===== src/rtl/axis_pkg.sv =====
// Shared types and the round-robin search helper for the AXI-Stream arbiter.
package axis_pkg;

  localparam int MAX_PORTS     = 16;
  localparam int MAX_IDX_WIDTH = 4;

  typedef logic [MAX_IDX_WIDTH-1:0] idx_t;

  typedef enum logic {
    IDLE,
    GRANT
  } arb_state_e;

  // Index of the first set request at or after ptr, wrapping modulo num_ports.
  // Only meaningful when at least one request bit is set.
  function automatic idx_t rr_pick(input logic [MAX_PORTS-1:0] req,
                                   input idx_t                 ptr,
                                   input int                   num_ports);
    idx_t pick;
    logic found;
    int   idx;
    pick  = '0;
    found = 1'b0;
    for (int i = 0; i < MAX_PORTS; i++) begin
      if (i < num_ports) begin
        idx = int'(ptr) + i;
        if (idx >= num_ports) idx = idx - num_ports;
        if (!found && req[idx[3:0]]) begin
          pick  = idx_t'(idx);
          found = 1'b1;
        end
      end
    end
    return pick;
  endfunction

endpackage


===== src/rtl/axis_skid_reg.sv =====
// Two-entry AXI-Stream register slice; in_ready is a flop so there is no
// combinational path from out_ready back to in_ready.
module axis_skid_reg #(
  parameter int WIDTH = 8
) (
  input  logic             clk,
  input  logic             rst,
  input  logic [WIDTH-1:0] in_data,
  input  logic             in_valid,
  output logic             in_ready,
  output logic [WIDTH-1:0] out_data,
  output logic             out_valid,
  input  logic             out_ready
);

  logic [WIDTH-1:0] skid_data;
  logic             skid_valid;

  assign in_ready = ~skid_valid;

  // The main register refills from the skid entry first so beat order is kept;
  // a new beat only lands in the skid entry while the main one is stalled.
  always_ff @(posedge clk or negedge rst) begin
    if (!rst) begin
      out_valid  <= 1'b0;
      out_data   <= '0;
      skid_valid <= 1'b0;
      skid_data  <= '0;
    end else if (out_ready || !out_valid) begin
      if (skid_valid) begin
        out_data   <= skid_data;
        out_valid  <= 1'b1;
        skid_valid <= 1'b0;
      end else begin
        out_valid <= in_valid;
        if (in_valid) out_data <= in_data;
      end
    end else if (in_valid && !skid_valid) begin
      skid_data  <= in_data;
      skid_valid <= 1'b1;
    end
  end

endmodule


===== src/rtl/axis_rr_arbiter.sv =====
// Packet-level round-robin arbiter sharing one AXI-Stream sink among
// NUM_PORTS sources; the grant is held from first beat to tlast.
module axis_rr_arbiter
  import axis_pkg::*;
#(
  parameter  int NUM_PORTS   = 4,
  parameter  int DATA_WIDTH  = 128,
  parameter  int LAST_ENABLE = 1,
  localparam int IDX_WIDTH   = $clog2(NUM_PORTS)
) (
  input  logic                            clk,
  input  logic                            rst,
  input  logic [NUM_PORTS*DATA_WIDTH-1:0] s_tdata,
  input  logic [NUM_PORTS-1:0]            s_tvalid,
  input  logic [NUM_PORTS-1:0]            s_tlast,
  output logic [NUM_PORTS-1:0]            s_tready,
  output logic [DATA_WIDTH-1:0]           m_tdata,
  output logic                            m_tvalid,
  output logic                            m_tlast,
  output logic [IDX_WIDTH-1:0]            m_tid,
  input  logic                            m_tready,
  output logic                            busy
);

  localparam int PAYLOAD_WIDTH = DATA_WIDTH + 1 + IDX_WIDTH;

  arb_state_e                state;
  logic [IDX_WIDTH-1:0]      rr_ptr;
  logic [IDX_WIDTH-1:0]      grant;
  logic [MAX_PORTS-1:0]      req_ext;
  idx_t                      ptr_ext;
  idx_t                      pick;

  logic                      beat_valid;
  logic                      beat_last;
  logic                      beat_fire;
  logic [DATA_WIDTH-1:0]     beat_data;
  logic                      skid_in_ready;
  logic [PAYLOAD_WIDTH-1:0]  skid_in;
  logic [PAYLOAD_WIDTH-1:0]  skid_out;

  always_comb begin
    req_ext                  = '0;
    req_ext[NUM_PORTS-1:0]   = s_tvalid;
    ptr_ext                  = '0;
    ptr_ext[IDX_WIDTH-1:0]   = rr_ptr;
    pick                     = rr_pick(req_ext, ptr_ext, NUM_PORTS);
  end

  assign beat_valid = (state == GRANT) && s_tvalid[grant];
  assign beat_data  = s_tdata[grant*DATA_WIDTH +: DATA_WIDTH];
  assign beat_last  = (LAST_ENABLE == 0) ? 1'b1 : s_tlast[grant];
  assign beat_fire  = beat_valid && skid_in_ready;

  always_comb begin
    s_tready = '0;
    if (state == GRANT) s_tready[grant] = skid_in_ready;
  end

  // The winner is registered, costing one IDLE cycle between packets but
  // keeping the search off the ready path. rr_ptr wraps by explicit compare
  // because NUM_PORTS need not be a power of two.
  always_ff @(posedge clk or negedge rst) begin
    if (!rst) begin
      state  <= IDLE;
      rr_ptr <= '0;
      grant  <= '0;
    end else begin
      case (state)
        IDLE: begin
          if (|s_tvalid) begin
            grant <= pick[IDX_WIDTH-1:0];
            state <= GRANT;
          end
        end
        GRANT: begin
          if (beat_fire && beat_last) begin
            rr_ptr <= (grant == IDX_WIDTH'(NUM_PORTS - 1)) ? '0 : grant + 1'b1;
            state  <= IDLE;
          end
        end
        default: state <= IDLE;
      endcase
    end
  end

  assign skid_in = {beat_last, grant, beat_data};

  axis_skid_reg #(
    .WIDTH (PAYLOAD_WIDTH)
  ) u_skid (
    .clk       (clk),
    .rst       (rst),
    .in_data   (skid_in),
    .in_valid  (beat_valid),
    .in_ready  (skid_in_ready),
    .out_data  (skid_out),
    .out_valid (m_tvalid),
    .out_ready (m_tready)
  );

  assign m_tdata = skid_out[DATA_WIDTH-1:0];
  assign m_tid   = skid_out[DATA_WIDTH +: IDX_WIDTH];
  assign m_tlast = skid_out[PAYLOAD_WIDTH-1];
  assign busy    = (state == GRANT);

endmodule

===== config.mk =====
export PLATFORM = asap7
export DESIGN_NAME = axis_rr_arbiter
export DESIGN_NICKNAME = d
export VERILOG_FILES = /design/src/rtl/axis_pkg.sv /design/src/rtl/axis_skid_reg.sv /design/src/rtl/axis_rr_arbiter.sv
export SDC_FILE = /design/constraint.sdc
export NUM_CORES = 1
export LEC_CHECK = 0
export ABC_CLOCK_PERIOD_IN_PS = 601
export BUFFER_PORTS_ARGS = -buffer_cell BUFx2_ASAP7_75t_R
export CORE_UTILIZATION = 40
export CORNER = BC
export DETAILED_ROUTE_END_ITERATION = 8
export PLACE_DENSITY = 0.67
export SYNTH_ARGS = -nofsm -noshare
export SYNTH_HDL_FRONTEND = slang
export SYNTH_SLANG_ARGS = --single-unit

===== constraint.sdc =====
# times in ps, capacitances in fF
create_clock -name clk -period 601 [get_ports clk]
set_clock_uncertainty 15 [all_clocks]
set_input_delay 30.05 -clock clk [delete_from_list [all_inputs] [get_ports clk]]
set_output_delay 30.05 -clock clk [all_outputs]
set_load 1 [all_outputs]

### Word-level counts from Yosys, hierarchy flattened

Index checks and enable logic that the tools add are counted.

* flip-flop bits (word level): 269
* output and inout bits: 137
* word-level logic and storage cells: 87

* bitwise logic cells: 4
* mux-type cells: 35
* magnitude comparators: 10
* shift operators: 1
* reduce and logical (&&, ||, !) cells: 21
* add/sub/neg operators: 8
* eq/ne operators: 1

Operator list (count)
* variable part select 512 x 10 -> 128 bit: 1
* 2-to-1 mux 131 bit: 2
* < comparator 4 x 5 -> 1 bit (second input constant): 4
* 2-to-1 mux 4 bit: 5
* binary-select mux 1 bit (select 4 bit): 4
* 2-to-1 mux 1 bit: 15
* subtractor 3 x 3 -> 4 bit (second input constant): 3
* 2-to-1 mux 2 bit: 5
* >= comparator 3 bit (second input constant): 3
* logical AND 1 bit: 8
* AND reduction 2 bit: 4
* adder 2 x 2 -> 3 bit (second input constant): 2
* logical NOT 1 bit: 5
* bitwise AND 4 bit: 1
* binary-select mux 1 bit (select 2 bit): 2
* nonzero test 2 bit: 2
* OR reduction 4 bit: 1
* subtractor 2 x 3 -> 4 bit (second input constant): 1
* adder 2 x 1 -> 3 bit (second input constant): 1
* >= comparator 2 x 3 -> 1 bit (second input constant): 1
* < comparator 2 x 3 -> 1 bit (second input constant): 1
* inverter 1 bit: 3
* adder 2 x 1 -> 2 bit (second input constant): 1
* demux 1 bit (select 2 bit): 1
* 4 further kinds: 4

### Logic depth before layout (Yosys ltp)

Gate-level depths: netlist (run 1).

* word-level depth: 14
* mapped depth: 9
* gate-level depth less buffers: 5

### Cells and area by module

Synthesis (run 1) repeated with hierarchy kept, for this count alone.

* cells, all modules: 2072
* area total of the unflattened synthesis: 261.813 um2

By module, submodules not included
* axis_skid_reg: area each 178.882 um2, times used 1, cells an instance 1148
* axis_rr_arbiter: area each 82.931 um2, times used 1, cells an instance 924

### Least setup slack after synthesis (run 1)

Ideal clock, no wire load.

* kind: register to register
* start point: reg grant[1]
* end point: reg u_skid.skid_data[101]
* cell stages (with the launch flop): 10
* required time: 571.3 ps
* setup slack: 366.9 ps
* arrival time: 204.4 ps
* path through: DFFASRHQNx1 -> BUFx4f -> NAND2x1 -> OA211x2 -> OR4x1 -> BUFx3 -> BUFx6f -> BUFx4f -> AOI211x1 -> AO21x2

* longest elaborated chain between the ends: 5
* elaborated cells between the ends (all ways): 6

RTL lines
* start, declared: line axis_rr_arbiter.sv:29 `logic [IDX_WIDTH-1:0] grant;`
* start signal, assigned: line axis_rr_arbiter.sv:72 `grant <= pick[IDX_WIDTH-1:0];`
* parallel branches: the longest is 5 deep, another holds variable part select 512 x 10 -> 128 bit
* end signal, assigned: line axis_skid_reg.sv:39 `skid_data <= in_data;`
* end, declared: line axis_skid_reg.sv:16 `logic [WIDTH-1:0] skid_data;`

Several ways; the timed one is not identified. The select of a mux whose other input is x is not followed.
A chain may end at the register's enable or synchronous reset.

### Worst setup path after layout (run 1)

* start point: reg grant[1]
* end point: reg u_skid.skid_data[105]

The elaborated chain is that of the path after synthesis.

==> impl_results.md, run 1 <==
- Largest net degree at the start of global routing: 138
- Area Growth Syn to Fin: 39.8%
- Die area: 804 sq um
- Hold endpoint: u_skid.out_data[12]
- Die height: 28.4 um
- Syn Area/Cell: 0.133 sq um
- CP arrival: 495 ps
- Layout cell share with drive strength beyond 1: 47.5%
- Status: complete, but fails checks
- Final Hold Slack: -0.244 ps
- Port buffer count: 659
- Crit end category: flip-flop
- Post-route insts no fill: 3775
- Clk slew on worst S/H paths: 18 ps
- Slew headroom: -17.8%
- Total grt overflow: 0
- Min-delay worst type: primary input to flip-flop
- Clk Latency, worst-skew pair: 66 ps
- Synth Cell Area: 278 sq um
- Detail Placement HPWL: 6050 um
- Internal reg-to-reg setup slack: 153 ps
- CP startpoint kind: flip-flop
- FF+latch count, synth: 269
- Worst-path fanout max: 130
- Placed insts: 3108
- # fillers: 3504
- Power Total: 0.00560 W
- CP Data Required Time: 648 ps
- DR WL M4: 1160 um
- Fmax: 2230 MHz
- Failing checks: negative hold slack, max-slew violations
- M2 wire length: 2840 um
- Ant. Diodes: 0
- Vias in the first global route: 25294
- DRC: 0
- Post-synthesis instance total: 2085
- Critical hold path startpoint: s_tdata[140]
- Core region area: 689 sq um
- Max Buffers Root-to-Sink: 3
- Simple-Gate Fraction of Synth Area: 9.35%
- Initial Utilization: 40.3%
- Final slew viol count: 77
- WL M3: 4210 um
- Hold Vio Cnt, Final: 1
- Hold depth: 6
- DR pass1 iterations: 4
- Final GP Congestion: 0.609
- Ports: 660
- Die Span X: 28.4 um
- Routed vias: 26194
- R2R Path End: u_skid.skid_data[105]
- Via density: 6.94
- Crit share post-route: 74.6%
- Max Used Layer: M7
- Adder-Cell Fraction of Synth Area: 0%
- CP Class: flip-flop to flip-flop
- Max Cap Viol: 0
- Worst IR Drop VDD: 5.08 mV
- CTS tree: done
- Reg2reg path depth: 8
- First-pass GRT wire length: 13300 um
- RR Startpoint: grant[1]
- Post-Route WL: 8740 um
- RSZ-0062 raised after global routing: false
- Fin Setup TNS: 0 ps
- Final worst setup slack: 153 ps
- Iteration-0 DRC Markers: 650
- Setup Fix Bufs, Post-CTS: 0
- Power per cell area: 14400 nW/um^2
- XOR/XNOR share of the synthesized area: 0.0577%
- Compound-Gate Fraction of Synth Area: 42.3%
- Gr usage total: 12.7%
- Synth unique cells: 27
- Rows: 97
- Final antenna-violating net count: 0
- Nets: 4045
- Most common cell after layout, fill and taps aside: BUFx2
- Most frequent cells in the layout: BUFx2, INVx1, DFFASRHQNx1, TIEHIx1, AOI211x1
- CTS Buf Count: 16
- Mean routed wirelength per cell: 2.32 um
- Root buf cell: BUFx8
- P_leak: 175 nW
- Min Clock Period, post-route: 448 ps
- H-tree depth: 1
- Post-synthesis sequential area ratio: 36.7%
- TritonCTS sink count: 269
- Worst slack, placed: 211 ps
- Largest family of logic cells by synthesized area: compound AO/OA/AOI/OAI gates
- Actual slew at the worst max-slew pin: 377 ps
- YS warnings: 1
- Final setup fails: 0
cell families (layout without fill, tap and decap cells):
logic type	after synthesis	count (layout)
and+or+nand+nor	295	295
buffers and inverters	592	1771
other	1	269
AOI/OAI and AO/OA	927	927
DFF	269	269
xor gates and xnor gates	1	1
worst max-delay path by stage:
stage | start | end | depth (start not counted) | slack (ps)
finish | grant[1] | u_skid.skid_data[105] | 8 | 153
global route | grant[1] | s_tready[2] | 4 | 138
CTS | grant[1] | s_tready[2] | 4 | 156
detailed placement | grant[1] | u_skid.out_data[5] | 6 | 211
global placement | grant[1] | u_skid.out_data[5] | 6 | 216
floorplan | grant[1] | u_skid.skid_data[101] | 9 | 367
what timing repair did:
action	in CTS	in global routing
endpoints found under the hold margin	345	8
endpoints found under the setup margin	0	0
hold buffers	628	10
per-stage QoR:
stage	utilization [%]	instance area, sq um
2_1_floorplan	-	290
3_3_place_gp	48.6	335
3_5_place_dp	48.6	335
4_1_cts	56.2	387
5_1_grt	56.4	388
6_report	56.4	388
flip-flops by register name (all words and copies together), names as in the netlist:
signal,count
busy,1
grant,2
rr_ptr,2
u_skid.out_data,131
u_skid.out_valid,1
u_skid.skid_data,131
u_skid.skid_valid,1
final cells by class:
class	instances	area (sq um)	area share, %
clock buffer	22	5.80	1.49
clock inverter	6	0.758	0.195
inverter	403	17.7	4.56
multi-input combinational	1223	144	37.0
sequential	269	102	26.3
tap	243	7.09	1.82
tie	269	11.8	3.03
timing repair buffer	1340	99.5	25.6
report_power, final:
group / total (W) / leakage, nW / switching [W] / internal, W
combinational: 0.00366 / 138 / 0.00190 / 0.00176
sequential: 0.00140 / 31.1 / 0.000195 / 0.00121
clock: 0.000531 / 6.14 / 0.000255 / 0.000276
worst max-delay path, stage by stage (launching register included):
cell	delay [ps]
DFFASRHQNx1	115
BUFx6f	43
AND2x2	63
AOI21x1	10
BUFx2	17
AOI211x1	12
BUFx2	21
AO21x2	17
BUFx2	14
Yosys cell counts:
| master | number | area (sq um) |
|---|---|---|
| OR3x1 | 6 | 0.525 |
| AO21x1 | 244 | 21.3 |
| OA211x2 | 135 | 15.7 |
| BUFx4f | 4 | 0.467 |
| AO32x1 | 1 | 0.117 |
| NOR2x1 | 3 | 0.262 |
| AND4x1 | 1 | 0.102 |
| AO21x2 | 20 | 2.04 |
| BUFx2 | 166 | 12.1 |
| XOR2x2 | 1 | 0.160 |
| BUFx3 | 15 | 1.31 |
| AOI211x1 | 259 | 45.3 |
| INVx1 | 403 | 17.6 |
| AO22x1 | 128 | 16.8 |
| AOI21x1 | 128 | 14.9 |
| BUFx6f | 4 | 0.583 |
| OA21x2 | 11 | 1.12 |
| NAND2x1 | 138 | 12.1 |
| AND3x1 | 4 | 0.350 |
| OR4x1 | 4 | 0.408 |
| OA222x2 | 1 | 0.175 |
| TIEHIx1 | 1 | 0.0437 |
| DFFASRHQNx1 | 269 | 102 |
| AND2x2 | 134 | 11.7 |
| OR5x1 | 1 | 0.117 |
| NOR3x1 | 1 | 0.160 |
| OR2x2 | 3 | 0.262 |
metal layers:
layer | up-vias | GRT usage [%]
M1 | 9753 | -
M2 | 13869 | 27.9
M3 | 2107 | 26.2
M4 | 461 | 4.24
M5 | 2 | 3.99
M6 | 2 | 0
M7 | - | 0
(Power assumes the default switching activity.)
==> run 2: changes to the inputs <==
- ABC_CLOCK_PERIOD_IN_PS: 601 -> 430
- clock period: 601 -> 430 ps (I/O delays scaled with it)
==> run 2 against run 1 <==
The flow still finishes with violations (negative hold slack, max-slew violations). Worst hold slack lost 1.9 ps. Cell count grew 6.9%. Die area is the same. Final area grew 4.7%. Highest routed layer unchanged.
==> impl_results.md, run 2 (synthesized netlist as in run 1, its figures left out) <==
- Most frequent cells in the layout: BUFx2, INVx1, DFFASRHQNx1, TIEHIx1, AOI211x1
- Gr usage total: 12.6%
- Final slew viol count: 31
- Worst IR Drop VDD: 7.99 mV
- Slew headroom: -5.89%
- Layout cell share with drive strength beyond 1: 51.1%
- Actual slew at the worst max-slew pin: 339 ps
- Core region area: 689 sq um
- Via density: 6.83
- Detail Placement HPWL: 6130 um
- CP startpoint kind: flip-flop
- Die height: 28.4 um
- Total grt overflow: 0
- Failing checks: negative hold slack, max-slew violations
- Hold Vio Cnt, Final: 2
- Ant. Diodes: 0
- Post-route insts no fill: 4036
- # fillers: 3420
- Routed vias: 27565
- Final antenna-violating net count: 0
- Power per cell area: 20000 nW/um^2
- Power Total: 0.00812 W
- Final Hold Slack: -2.13 ps
- DR pass1 iterations: 4
- Fmax: 2560 MHz
- Vias in the first global route: 25315
- Fin Setup TNS: 0 ps
- Crit end category: flip-flop
- Nets: 4309
- RSZ-0062 raised after global routing: false
- CP arrival: 434 ps
- Worst-path fanout max: 96
- CTS Buf Count: 16
- Largest registers: u_skid.out_data: 131 flops, u_skid.skid_data: 131 flops
- Setup Fix Bufs, Post-CTS: 0
- Min Clock Period, post-route: 391 ps
- Max Cap Viol: 0
- Post-Route WL: 8980 um
- Port buffer count: 659
- Clk Latency, worst-skew pair: 68 ps
- Mean routed wirelength per cell: 2.23 um
- Post-route cell area: 407 sq um
- Max Buffers Root-to-Sink: 3
- Area Growth Syn to Fin: 46.4%
- CTS tree: done
- First-pass GRT wire length: 13200 um
- Die Span X: 28.4 um
- CP Data Required Time: 474 ps
- Ports: 660
- Final setup fails: 0
- Iteration-0 DRC Markers: 557
- Final GP Congestion: 0.596
- Crit share post-route: 90.8%
- Largest net degree at the start of global routing: 137
- CP Class: flip-flop to flip-flop
- Placed insts: 3122
- Initial Utilization: 40.3%
- Min-delay worst type: primary input to flip-flop
- P_leak: 186 nW
- Final worst setup slack: 39.4 ps
- Rows: 97
- Most common cell after layout, fill and taps aside: BUFx2
- DRC: 0
- Status: complete, but fails checks
- Placed cell area: 336 sq um
- Die area: 804 sq um
- Clk slew on worst S/H paths: 18 ps
- TritonCTS sink count: 269
- Worst slack, placed: 108 ps
- H-tree depth: 1
- Root buf cell: BUFx8
run 2: changes by cell type in the layout (fill, tap and decap cells not counted), sizes merged:
cell	delta
INV	-1
BUF	+262
run 2: path summary, 6_finish.rpt:
check	slack (ps)	start	depth (start not counted)	endpoint
setup / recovery	39	grant[1]	8	u_skid.skid_data[81]
hold / removal	-2	s_tdata[373]	6	u_skid.out_data[117]
setup reg to reg	39	grant[1]	8	u_skid.skid_data[81]
hold reg to reg	33	u_skid.out_data[82]	2	u_skid.out_data[82]
max in group asynchronous	315	rst	5	u_skid.skid_data[61]
min in group asynchronous	3	rst	5	u_skid.skid_data[36]
run 2: cell type report:
type | count | area, sq um | area share [%]
multi-input combinational | 1223 | 144 | 35.3
timing repair buffer | 1604 | 118 | 29.1
sequential | 269 | 102 | 25.1
inverter | 403 | 17.7 | 4.36
tie | 269 | 11.8 | 2.89
tap | 243 | 7.09 | 1.74
clock buffer | 20 | 5.23 | 1.29
clock inverter | 5 | 0.642 | 0.158
run 2: metal layers:
metal / global-route usage [%] / up-vias / routed length [um]
M6: 0 / 2 / 0
M1: - / 10278 / -
M5: 3.73 / 6 / 467
M2: 27.7 / 14552 / 2890
M7: 0.0418 / - / 3
M3: 26.0 / 2261 / 4420
M4: 4.05 / 466 / 1200
run 2: power breakdown:
part / total [W] / switching, W / internal, W / leakage, nW
Sequential: 0.00196 / 0.000265 / 0.00169 / 31.1
Combinational: 0.00547 / 0.00276 / 0.00271 / 149
Clock: 0.000691 / 0.000346 / 0.000345 / 5.48
run 2: repair_timing:
item | CTS | global route
gates resized for setup | 0 | 0
hold buffers | 631 | 258
endpoints found under the hold margin | 339 | 120
run 2: stage by stage:
stage	utilization [%]	hold WS [ps]
6_report	59.0	-2.13
5_1_grt	59.0	-0.0363
4_1_cts	56.3	-25.2
3_5_place_dp	48.8	13.1
3_3_place_gp	48.8	12.8
2_1_floorplan	-	-10.4
run 2: worst max-delay path, cell delays in order (launching register included):
cell and delay [ps]:
DFFASRHQNx1 79, BUFx6f 31, AND2x2 59, AOI21x1 11, BUFx2 19, AOI211x1 13
BUFx2 21, AO21x2 17, BUFx2 13
==> run 3: changes to the inputs <==
- MAX_ROUTING_LAYER: unset -> M5
==> run 3 against run 2 <==
The run now ends clean. Sequential cell count unchanged. Non-clock buffer count increased by 23. Register-to-register slack improved by 13 ps. Maximum frequency increased by 3.5%. Global-route usage increased by 3.9 points. First-iteration DRC count decreased by 7.4%. Via count increased by 0.15%. Utilization increased by 0.44 points. Worst hold slack improved by 3.0 ps. Critical path depth unchanged. Final area increased by 0.74%. Clock power increased by 13%. Critical endpoint is now u_skid.skid_data[69].
==> impl_results.md, run 3 (synthesized netlist as in run 1, its figures left out) <==
- DR WL M4: 1110 um
- Final slew viol count: 0
- Min Clock Period, post-route: 377 ps
- CTS Buf Count: 16
- CTS-repair resized insts: 0
- Post-Route WL: 9100 um
- Reg2reg path depth: 8
- Setup Fix Bufs, Post-CTS: 0
- Core region area: 689 sq um
- Gr usage total: 16.5%
- Cell seen most often among critical-path stages: BUFx2
- First-pass GRT wire length: 13200 um
- Rows: 97
- Final worst setup slack: 52.8 ps
- R2R Path End: u_skid.skid_data[69]
- CP arrival: 422 ps
- Final setup fails: 0
- Vias in the first global route: 25281
- Actual slew at the worst max-slew pin: 314 ps
- Worst IR Drop VDD: 10.4 mV
- H-tree depth: 1
- Slowest cell on the critical path: DFFASRHQNx1
- Most frequent cells in the layout: BUFx2, INVx1, DFFASRHQNx1, TIEHIx1, AOI211x1
- Area Growth Syn to Fin: 47.4%
- Detail Placement HPWL: 6080 um
- Root buf cell: BUFx8
- Worst-path fanout max: 96
- Routed vias: 27606
- Worst slack, placed: 105 ps
- Placed cell area: 336 sq um
- Final GP Congestion: 0.648
- Final antenna-violating net count: 0
- Reg area: 102 sq um
- Largest registers: u_skid.out_data: 131 flops, u_skid.skid_data: 131 flops
- Crit end category: flip-flop
- Nets: 4332
- Area of the multi-input gates: 144 sq um
- CTS tree: done
- Slew headroom: 1.95%
- Clk slew on worst S/H paths: 14 ps
- Max Buffers Root-to-Sink: 3
- Setup crit start: grant[1]
- Core Util, Final: 59.5%
- Largest net degree at the start of global routing: 129
- Via density: 6.80
- Clk Latency, worst-skew pair: 71 ps
- DRC: 0
- Min-delay worst type: primary input to asynchronous set/reset pin
- TritonCTS sink count: 269
- WL M3: 4490 um
- Internal reg-to-reg setup slack: 53 ps
- Total grt overflow: 0
- Die height: 28.4 um
- Layout cell share with drive strength beyond 1: 51.4%
- M2 wire length: 2990 um
- P_leak: 189 nW
- Power per cell area: 20200 nW/um^2
- Status: finished, final reports clean
- RSZ-0062 raised after global routing: false
- Fmax: 2650 MHz
- Fin Setup TNS: 0 ps
- Ant. Diodes: 0
- Family with the most delay on the worst path: buffers and inverters
- Mean routed wirelength per cell: 2.24 um
- Most common cell after layout, fill and taps aside: BUFx2
- Crit path cell chain: BUFx6f, AND2x2, AOI21x1, BUFx2, AOI211x1, BUFx2, AO21x1, BUFx2
- Die Span X: 28.4 um
- Hold_buf cts: 633
- CP max stage delay: 75 ps
- # fillers: 3329
- Hold Vio Cnt, Final: 0
- Ports: 660
- CP Class: flip-flop to flip-flop
- DR pass1 iterations: 4
- Port buffer count: 659
- Post-route cell area: 410 sq um
- CP Data Required Time: 475 ps
- Max Cap Viol: 0
- Initial Utilization: 40.3%
- Iteration-0 DRC Markers: 516
- WP buf/inv: 4
- Die area: 804 sq um
- RR Startpoint: grant[1]
- CP startpoint kind: flip-flop
- Crit share post-route: 87.7%
run 3: changes by cell type in the layout (fill, tap and decap cells not counted), sizes merged:
cell     previous run  this run
BUF              1624      1651
CKINVDC             1         0
INV               407       406
run 3: through the flow:
step,instances,total power (W),hold slack (ps)
after floorplan,2353,0.00557,-10.4
after global placement,3120,0.00636,21.0
after detailed placement,3120,0.00642,20.1
after CTS,3780,0.00786,-25.2
after global routing,4061,0.00851,-0.515
final,4061,0.00826,0.867
run 3: final cells by class:
class	instances	area share, %
tie cells	269	2.87
multi-input cells	1223	35.1
flip-flops and latches	269	24.9
repair buffers	1627	29.4
inverters	403	4.32
clock buffers	24	1.59
clock inverters	3	0.0712
well taps	243	1.73
run 3: worst max path at each step:
stage / to / cells after the start
global route: u_skid.skid_data[80] / 8
floorplan: u_skid.skid_data[101] / 9
CTS: u_skid.skid_data[0] / 8
detailed placement: u_skid.out_data[30] / 6
finish: u_skid.skid_data[69] / 8
global placement: u_skid.out_data[47] / 6
run 3: worst register-to-register path: stages, from the launching register on:
cell and delay, ps:
DFFASRHQNx1 75, BUFx6f 31, AND2x2 153, AOI21x1 12, BUFx2 18, AOI211x1 13, BUFx2 23, AO21x1 15
BUFx2 13
run 3: routing by layer:
| layer | GRT usage [%] | part of all wire, % |
|---|---|---|
| M2 | 27.9 | 33 |
| M3 | 26.1 | 49 |
| M4 | 3.82 | 12 |
| M5 | 3.96 | 5.6 |
| M6 | - | 0 |
| M7 | - | 0 |
run 3: where the power goes:
part           total [W]  internal (W)  switching (W)
sequential       0.00195       0.00169       0.000261
clock           0.000784      0.000432       0.000351
combinational    0.00552       0.00274        0.00278
total            0.00826       0.00487        0.00339
